$ cat src/rtl/pong_game_ctrl_pkg.sv
// pong_game_ctrl_pkg: shared FSM encodings, default geometry and helpers for the Pong controller and pixel generator.
package pong_game_ctrl_pkg;

    typedef enum logic [2:0] {
        ST_IDLE  = 3'd0,
        ST_SERVE = 3'd1,
        ST_PLAY  = 3'd2,
        ST_OVER  = 3'd3
    } state_t;

    localparam int DEF_H_ACTIVE     = 640;
    localparam int DEF_V_ACTIVE     = 480;
    localparam int DEF_BALL_SIZE    = 8;
    localparam int DEF_BALL_SPEED   = 2;
    localparam int DEF_PADDLE_X     = 616;
    localparam int DEF_PADDLE_W     = 8;
    localparam int DEF_PADDLE_H     = 64;
    localparam int DEF_PADDLE_STEP  = 4;
    localparam int DEF_SERVE_FRAMES = 60;
    localparam int DEF_LIVES        = 3;

    // Top/left coordinate that centres an object of length size inside span.
    function automatic logic [9:0] center(input int span, input int size);
        return 10'((span - size) / 2);
    endfunction

endpackage

$ cat src/rtl/pong_game_ctrl_paddle_ctrl.sv
// pong_paddle_ctrl: paddle top-line register with per-frame step and screen clamp.
//   i_clock, i_reset (sync, active-low), i_tick (frame tick), i_move_en (SERVE|PLAY),
//   i_recenter (restart request), i_up/i_down (button levels), o_paddle_y (paddle top line).
module pong_paddle_ctrl
    import pong_game_ctrl_pkg::*;
#(
    parameter int V_ACTIVE    = DEF_V_ACTIVE,
    parameter int PADDLE_H    = DEF_PADDLE_H,
    parameter int PADDLE_STEP = DEF_PADDLE_STEP
) (
    input  logic       i_clock,
    input  logic       i_reset,
    input  logic       i_tick,
    input  logic       i_move_en,
    input  logic       i_recenter,
    input  logic       i_up,
    input  logic       i_down,
    output logic [9:0] o_paddle_y
);
    localparam logic [10:0] STEP  = 11'(PADDLE_STEP);
    localparam logic [10:0] Y_MAX = 11'(V_ACTIVE - PADDLE_H);
    localparam logic [9:0]  Y_CTR = center(V_ACTIVE, PADDLE_H);

    // One extra bit so a step past either edge is visible before clamping.
    logic [10:0] py;
    logic [9:0]  y_up, y_dn;

    always_comb begin
        py   = {1'b0, o_paddle_y};
        y_up = (py < STEP) ? 10'd0 : 10'(py - STEP);
        y_dn = (py + STEP > Y_MAX) ? 10'(Y_MAX) : 10'(py + STEP);
    end

    always_ff @(posedge i_clock) begin
        if (!i_reset || (i_tick && i_recenter))
            o_paddle_y <= Y_CTR;
        else if (i_tick && i_move_en && (i_up ^ i_down))
            o_paddle_y <= i_up ? y_up : y_dn;
    end

endmodule

$ cat src/rtl/pong_game_ctrl.sv
// pong_game_ctrl: frame-rate Pong controller owning FSM, ball motion/collisions, score and lives.
//   i_clock, i_reset (sync, active-low), i_frame_tick (one pulse per frame), i_up/i_down (buttons);
//   o_ball_x/o_ball_y (ball top-left), o_paddle_y, o_score (saturating hits), o_lives,
//   o_state (FSM encoding), o_game_over (high in OVER).
module pong_game_ctrl
    import pong_game_ctrl_pkg::*;
#(
    parameter int H_ACTIVE     = DEF_H_ACTIVE,
    parameter int V_ACTIVE     = DEF_V_ACTIVE,
    parameter int BALL_SIZE    = DEF_BALL_SIZE,
    parameter int BALL_SPEED   = DEF_BALL_SPEED,
    parameter int PADDLE_X     = DEF_PADDLE_X,
    parameter int PADDLE_W     = DEF_PADDLE_W,
    parameter int PADDLE_H     = DEF_PADDLE_H,
    parameter int PADDLE_STEP  = DEF_PADDLE_STEP,
    parameter int SERVE_FRAMES = DEF_SERVE_FRAMES,
    parameter int LIVES        = DEF_LIVES
) (
    input  logic       i_clock,
    input  logic       i_reset,
    input  logic       i_frame_tick,
    input  logic       i_up,
    input  logic       i_down,
    output logic [9:0] o_ball_x,
    output logic [9:0] o_ball_y,
    output logic [9:0] o_paddle_y,
    output logic [7:0] o_score,
    output logic [1:0] o_lives,
    output logic [2:0] o_state,
    output logic       o_game_over
);
    localparam logic signed [10:0] SPD   = 11'(BALL_SPEED);
    localparam logic signed [10:0] BS    = 11'(BALL_SIZE);
    localparam logic signed [10:0] PX    = 11'(PADDLE_X);
    localparam logic signed [10:0] PH    = 11'(PADDLE_H);
    localparam logic signed [10:0] HA    = 11'(H_ACTIVE);
    localparam logic signed [10:0] Y_LIM = 11'(V_ACTIVE - BALL_SIZE);
    localparam logic [9:0]         X0    = center(H_ACTIVE, BALL_SIZE);
    localparam logic [9:0]         Y0    = center(V_ACTIVE, BALL_SIZE);
    localparam int                 CW    = $clog2(SERVE_FRAMES + 1);
    localparam logic [CW-1:0]      SERVE_CNT = CW'(SERVE_FRAMES);
    localparam logic [1:0]         LIVES0    = 2'(LIVES);

    state_t         state;
    logic [9:0]     ball_x, ball_y, paddle_y;
    logic           dx_neg, dy_neg;
    logic [CW-1:0]  serve_cnt;

    logic signed [10:0] bx, by, py, nx, ny, x_next, y_next;
    logic top_hit, bot_hit, wall_hit, paddle_hit, miss, dx_next, dy_next;

    // Candidate next position and all collision decisions for a PLAY tick,
    // judged against the paddle position before this tick's move.
    always_comb begin
        bx         = signed'({1'b0, ball_x});
        by         = signed'({1'b0, ball_y});
        py         = signed'({1'b0, paddle_y});
        nx         = bx + (dx_neg ? -SPD : SPD);
        ny         = by + (dy_neg ? -SPD : SPD);
        top_hit    = ny <= 11'sd0;
        bot_hit    = ny >= Y_LIM;
        wall_hit   = nx <= 11'sd0;
        paddle_hit = !dx_neg && (bx + BS <= PX) && (nx + BS > PX) && (ny + BS > py) && (ny < py + PH);
        miss       = nx + BS >= HA;
        y_next     = top_hit ? 11'sd0 : bot_hit ? Y_LIM : ny;
        dy_next    = top_hit ? 1'b0 : bot_hit ? 1'b1 : dy_neg;
        x_next     = wall_hit ? 11'sd0 : paddle_hit ? PX - BS : nx;
        dx_next    = wall_hit ? 1'b0 : paddle_hit ? 1'b1 : dx_neg;
    end

    pong_paddle_ctrl #(
        .V_ACTIVE    (V_ACTIVE),
        .PADDLE_H    (PADDLE_H),
        .PADDLE_STEP (PADDLE_STEP)
    ) u_paddle (
        .i_clock    (i_clock),
        .i_reset    (i_reset),
        .i_tick     (i_frame_tick),
        .i_move_en  (state == ST_SERVE || state == ST_PLAY),
        .i_recenter (state == ST_OVER && i_up && i_down),
        .i_up       (i_up),
        .i_down     (i_down),
        .o_paddle_y (paddle_y)
    );

    always_ff @(posedge i_clock) begin
        if (!i_reset) begin
            state       <= ST_IDLE;
            ball_x      <= X0;
            ball_y      <= Y0;
            dx_neg      <= 1'b1;
            dy_neg      <= 1'b0;
            o_score     <= 8'd0;
            o_lives     <= LIVES0;
            serve_cnt   <= '0;
            o_game_over <= 1'b0;
        end else if (i_frame_tick) begin
            case (state)
                ST_IDLE: begin
                    if (i_up | i_down) begin
                        state     <= ST_SERVE;
                        serve_cnt <= SERVE_CNT;
                    end
                end
                ST_SERVE: begin
                    serve_cnt <= serve_cnt - 1'b1;
                    if (serve_cnt == CW'(1))
                        state <= ST_PLAY;
                end
                ST_PLAY: begin
                    ball_y <= 10'(y_next);
                    dy_neg <= dy_next;
                    if (miss) begin
                        // Recentre overrides the vertical update; dy keeps its bounce result.
                        o_lives <= o_lives - 2'd1;
                        ball_x  <= X0;
                        ball_y  <= Y0;
                        dx_neg  <= 1'b1;
                        if (o_lives == 2'd1) begin
                            state       <= ST_OVER;
                            o_game_over <= 1'b1;
                        end else begin
                            state     <= ST_SERVE;
                            serve_cnt <= SERVE_CNT;
                        end
                    end else begin
                        ball_x <= 10'(x_next);
                        dx_neg <= dx_next;
                        if (paddle_hit && o_score != 8'hff)
                            o_score <= o_score + 8'd1;
                    end
                end
                ST_OVER: begin
                    if (i_up & i_down) begin
                        state       <= ST_IDLE;
                        o_game_over <= 1'b0;
                        o_score     <= 8'd0;
                        o_lives     <= LIVES0;
                        ball_x      <= X0;
                        ball_y      <= Y0;
                        dx_neg      <= 1'b1;
                        dy_neg      <= 1'b0;
                    end
                end
                default: state <= ST_IDLE;
            endcase
        end
    end

    assign o_ball_x   = ball_x;
    assign o_ball_y   = ball_y;
    assign o_paddle_y = paddle_y;
    assign o_state    = state;

endmodule

$ cat config.mk
export PLATFORM = ihp-sg13g2
export DESIGN_NAME = pong_game_ctrl
export DESIGN_NICKNAME = d
export VERILOG_FILES = /design/src/rtl/pong_game_ctrl_pkg.sv /design/src/rtl/pong_game_ctrl_paddle_ctrl.sv /design/src/rtl/pong_game_ctrl.sv
export SDC_FILE = /design/constraint.sdc
export NUM_CORES = 1
export LEC_CHECK = 0
export BUFFER_PORTS_ARGS = -buffer_cell sg13g2_buf_2
export CAP_MARGIN = 0
export CORE_UTILIZATION = 59
export CTS_CLUSTER_SIZE = 4
export DETAILED_ROUTE_END_ITERATION = 8
export PLACE_DENSITY = 0.86
export SYNTH_ARGS = -nofsm -noshare
export SYNTH_HDL_FRONTEND = slang
export SYNTH_HIERARCHICAL = 1
export SYNTH_SLANG_ARGS = --single-unit
export TNS_END_PERCENT = 50
$ cat constraint.sdc
create_clock -name i_clock -period 2.9 [get_ports i_clock]
set_clock_uncertainty 0.1 [all_clocks]
set_input_delay 0.29 -clock i_clock [delete_from_list [all_inputs] [get_ports i_clock]]
set_output_delay 0.29 -clock i_clock [all_outputs]
set_load 0.05 [all_outputs]
; ---- Yosys cells after proc, flatten, opt, wreduce, memory -nomap -nowiden
; Cells that the tools add are included.
[totals]
out_inout_bits = 44
reg_bits = 52
[op_classes]
n_lt_le_gt_ge = 10
reduce_logical = 25
muxes = 44
eq_ne = 16
bitwise = 3
n_addsub = 11
[op_table]
columns = op, count
row1 = 10-bit 2-to-1 mux, 11
row2 = 10-bit case mux with 2 select lines, 2
row3 = 8-bit 2-to-1 mux, 3
row4 = 11-bit adder, 2
row5 = 11-bit by 5-bit adder with 11-bit output (second input constant), 2
row6 = 11-bit by 1-bit <= comparator with 1-bit output (second input constant), 2
row7 = 11-bit 2-to-1 mux, 2
row8 = 5-bit AND reduction, 4
row9 = 6-bit 2-to-1 mux, 3
row10 = 6-bit case mux with 3 select lines, 1
row11 = 8-bit case mux with 2 select lines, 1
row12 = 3-bit 2-to-1 mux, 4
row13 = 3-bit case mux with 4 select lines, 1
row14 = 4-bit AND reduction, 3
row15 = 10-bit by 3-bit adder with 11-bit output (second input constant), 1
row16 = 10-bit by 4-bit adder with 11-bit output (second input constant), 1
row17 = 10-bit by 7-bit adder with 11-bit output (second input constant), 1
row18 = 11-bit by 10-bit greater-or-equal comparator with 1-bit output (second input constant), 1
row19 = 11-bit greater-or-equal comparator (second input constant), 1
row20 = 11-bit > comparator, 1
row21 = 11-bit > comparator (second input constant), 1
row22 = 11-bit by 9-bit > comparator with 1-bit output (second input constant), 1
row23 = 11-bit <= comparator (second input constant), 1
row24 = 11-bit less-than comparator, 1
row25 = other kinds (28), 58

; ---- Depth between registers and ports, before layout
[logic_depth]
word_depth = 11
mapped_depth = 14

; ---- Cells and area by module
; Netlist, hierarchy kept.
[by_module_without_submodules]
columns = mod, cells_per_inst, area_each_um2, instances
row1 = pong_game_ctrl, 587, 7046.6, 1
row2 = pong_paddle_ctrl, 106, 1378.9, 1

; ---- Worst setup path after synthesis
; OpenSTA, ideal clock, no wires.
[synth_path]
path_kind = register to register
start = reg ball_y[5], in the netlist o_ball_y[5]
end = reg o_score[1]
path_slack_ns = 0.650
period_less_slack_ns = 2.250
t_arrival_ns = 2.022
stages_incl_launch_ff = 13
required_ns = 2.672
cell_sequence = dfrbpq_1 buf_16 nand4_1 and2_1 nor4_2 o21ai_1 o21ai_1 nor2_1 o21ai_1 nand4_1 nor4_2 nand2_2 o21ai_1
[synth_via]
elab_chain_len = 8
word_cells_on_any_way = 9
classes_between = add/sub (2) / order compare (2) / eq/ne (1) / reduce/logical (4)
[synth_rtl]
columns = element, line
row1 = start: declaration, pong_game_ctrl.sv:45  ; logic [9:0] ball_x, ball_y, paddle_y;
row2 = start signal: assignment, pong_game_ctrl.sv:111  ; ball_y <= 10'(y_next);
row3 = 11-bit adder (*), pong_game_ctrl.sv:59  ; ny = by + (dy_neg ? -SPD : SPD);
row4 = 11-bit by 5-bit adder with 11-bit output, pong_game_ctrl.sv:63  ; paddle_hit = !dx_neg && (bx + BS <= PX) && (nx + BS > PX) && (ny + BS > py) && (ny < py + PH);
row5 = 11-bit > comparator, pong_game_ctrl.sv:63
row6 = 1-bit logical AND, pong_game_ctrl.sv:63
row7 = 1-bit logical AND (*), pong_game_ctrl.sv:63
row8 = 1-bit logical AND (*), pong_game_ctrl.sv:129  ; if (paddle_hit && o_score != 8'hff)
row9 = 2-bit by 1-bit != test with 1-bit output (no source line) (*), --
row10 = 5-bit AND reduction (no source line) (*), --
row11 = end signal: assignment, pong_game_ctrl.sv:130  ; o_score <= o_score + 8'd1;
row12 = end: declaration, pong_game_ctrl.sv:27  ; output logic [7:0] o_score,
; Mark *: on every way between the ends. The rest lies on a longest branch, timed or not.
; A chain may end at the register's enable or synchronous reset.

; ---- Worst setup path after layout
[layout_path]
start = reg ball_y[4], in the netlist o_ball_y[4]
end = reg o_score[7]
; Same word-level chain as after synthesis.

==> summary.txt <==
Outcome
  • Status: complete, no violations

Setup path
  • Crit path required time: 2.89 ns
  • Worst EP arrival: 2.64 ns
  • CP Launch Type: flip-flop
  • Worst Setup End Kind: flip-flop
  • CP max FO: 8
  • Crit Path Class: flip-flop to flip-flop

Routing
  • Via density: 6.67
  • Via count of the routed design: 5270
  • DRC: 0
  • Detailed Route WL: 18.1 mm
  • DR WL Metal3: 7.60 mm
  • Pre-antenna DRT Iters: 5
  • DR WL Metal4: 1.58 mm
  • Antenna Nets Post-Route: 0
  • DR iter-0 viols: 523
  • Routed WL per cell: 22.9 um
  • Metal2 Routed Length: 8.94 mm

Timing
  • Final hold vios: 0
  • Setup TNS: 0 ns
  • Worst slew pin tran: 0.487 ns
  • RSZ-0062 raised after global routing: no
  • Max-fanout violation count: 0
  • Clock period minus worst slack: 2.65 ns
  • FMAX: 377 MHz
  • Final hold slack: 0.152 ns
  • Slew margin rel.: 80.6%
  • Final period util: 91.4%
  • Setup violations, final: 0
  • Fin. max-slew vios: 0
  • Final worst slack: 0.250 ns

Clock tree
  • Postcts setup bufs: 0
  • CTS Buf Count: 9
  • CTS max path bufs: 2
  • Clock sink count: 46
  • H-Tree Depth: 3
  • Root Buffer: buf_4
  • Clk Latency, worst-skew pair: 0.24 ns
  • Hold-fix buffers, CTS: 0
  • CTS resizes: 0
  • Clock transition at path regs: 0.06 ns
  • CTS tree: done

Synth
  • Share of the synthesized area in the top cell type: 26.7%
  • Synth Area per Inst: 12.2 um^2
  • Synth Instances: 693
  • Yosys reg bits: 46
  • Predominant post-synthesis flop cell: dfrbpq_1
  • Synth area leaders: dfrbpq_1 27%, o21ai_1 8.1%, a21oi_1 6.2%
  • Syn. warnings: 4
  • Cell variety after synth: 38
  • Cell taking the most area after synthesis: dfrbpq_1
  • Register area share after synthesis: 26.7%
  • Mapped cell area: 0.00843 mm^2

Power
  • Power per cell area: 148 mW/mm^2
  • VDD IR max: 1.91 mV
  • Pleak: 333 nW

Cells and area
  • Finished Layout Cells: 790
  • Share of layout cells above drive strength 1: 8.10%
  • Nets: 795
  • Area Growth Syn to Fin: 8.05%
  • Final Core Density: 65.3%
  • Antenna diodes: 0

Placed design
  • RePlAce Congestion: 0.513
  • Dpl ws: 0.267 ns
  • HPWL Detailed: 14.4 mm
  • Inst Count DP: 776
  • Port bufs: 42

Floorplan
  • Die X: 155 um
  • Core area: 0.0139 mm^2
  • Die Y: 155 um
  • Starting Density: 60.4%
  • Die ar.: 0.0239 mm^2
  • Tapcells: 0
  • Boundary Pins: 49
  • Rows: 31

GRT
  • Vias in the first global route: 4956
  • Initial antenna violation count: 0
  • Largest net degree at the start of global routing: 9
  • Gr usage total: 10.3%
  • Global route total overflow: 0
  • First-pass GRT wire length: 29.7 mm

Hold path
  • Hold Path Class: primary input to flip-flop

Job
  • Max cap viols: 0
==> cells in the mapped netlist (11+ instances only) <==
master    count
or2_1        13
o21ai_1      75
and2_1       23
nand3b_1     12
nor2b_1      18
a22oi_1      16
a21o_1       16
nor2_1       69
xnor2_1      16
nand2_1      60
a21oi_1      58
nor3_1       20
a221oi_1     11
nand3_1      41
nand4_1      20
inv_1        37
nand2b_1     18
nor4_1       16
dfrbpq_1     46
buf_1        40
==> flip-flops by register name, summed over array words and instances, names as in the netlist <==
name and cells:
u_paddle/o_paddle_y 8, dx_neg 1, o_ball_x 9, o_ball_y 8
o_lives 2, o_game_over 1, dy_neg 1, o_score 8
o_state 2, serve_cnt 6
==> logic make-up after synthesis <==
logic type	count (synthesis)	synth area share, %
and+or+nand+nor	343	37.7
AOI/OAI and AO/OA	178	21.0
buffers and inverters	96	9.43
DFF	46	26.7
xor gates and xnor gates	19	3.27
muxes	7	1.51
other	4	0.345
==> layout by cell type (no fill, tap or decap), types with 6 or more instances in the layout <==
cell,netlist,routed
inv_1,37,39
xnor2_1,16,16
buf_1,40,54
and3_1,6,6
buf_4,4,9
nor3_1,20,20
nor2_1,69,69
a221oi_1,11,11
nor2b_1,18,18
nand3b_1,12,12
nand2_1,60,60
a21oi_1,58,58
or4_1,9,9
mux2_1,7,7
and2_1,23,23
tiehi,2,46
a22oi_1,16,16
nand3_1,41,41
nor4_1,16,16
dfrbpq_1,46,46
nand2b_1,18,18
tielo,2,6
o21ai_1,75,75
or2_1,13,13
buf_2,9,43
nand4_1,20,20
a21o_1,16,16
==> through the flow <==
| stage | instance area (um^2) | total power [W] |
|---|---|---|
| floorplan | 8770 | 0.00104 |
| global placement | 8940 | 0.00107 |
| detailed placement | 8940 | 0.00108 |
| CTS | 9080 | 0.00135 |
| global route | 9100 | 0.00140 |
| finish | 9100 | 0.00134 |
==> report_power, final <==
group	internal (W)	total, W	switching (W)
logic	0.0000660	0.000208	0.000142
registers	0.000851	0.000867	0.0000155
clock network	0.000116	0.000269	0.000152
==> final timing paths <==
kind	startpoint	end	slack [ns]	cells after the start
setup / recovery	o_ball_y[4]	o_score[7]	0.25	12
hold / removal	i_frame_tick	o_state[1]	0.15	2
setup reg to reg	o_ball_y[4]	o_score[7]	0.25	12
hold reg to reg	serve_cnt[1]	serve_cnt[1]	0.23	2
==> routing by layer <==
metal	global-route usage, %	share of wire, %	up-vias
Metal4	0.806	8.7	6
Metal1	-	-	2600
Metal3	15.1	42	333
Metal2	26.9	49	2331
Metal5	0	0.039	-
==> area by class of cell <==
class / count / area, um^2
clock buffers: 9 / 131
clock inverters: 2 / 10.9
fillers: 764 / 4840
inverters: 37 / 201
multi-input cells: 547 / 5350
flip-flops and latches: 46 / 2250
tie cells: 52 / 377
repair buffers: 97 / 782
==> worst max-delay path: stages (launching register included) <==
cell,delay [ns]
dfrbpq_1,0.27
buf_1,0.19
inv_1,0.18
and4_1,0.14
a221oi_1,0.26
nand2b_1,0.15
o21ai_1,0.15
and3_1,0.14
o21ai_1,0.15
nand4_1,0.19
nor4_2,0.26
nand2_2,0.18
o21ai_1,0.14
No activity file was read; power rests on OpenSTA's default activity.
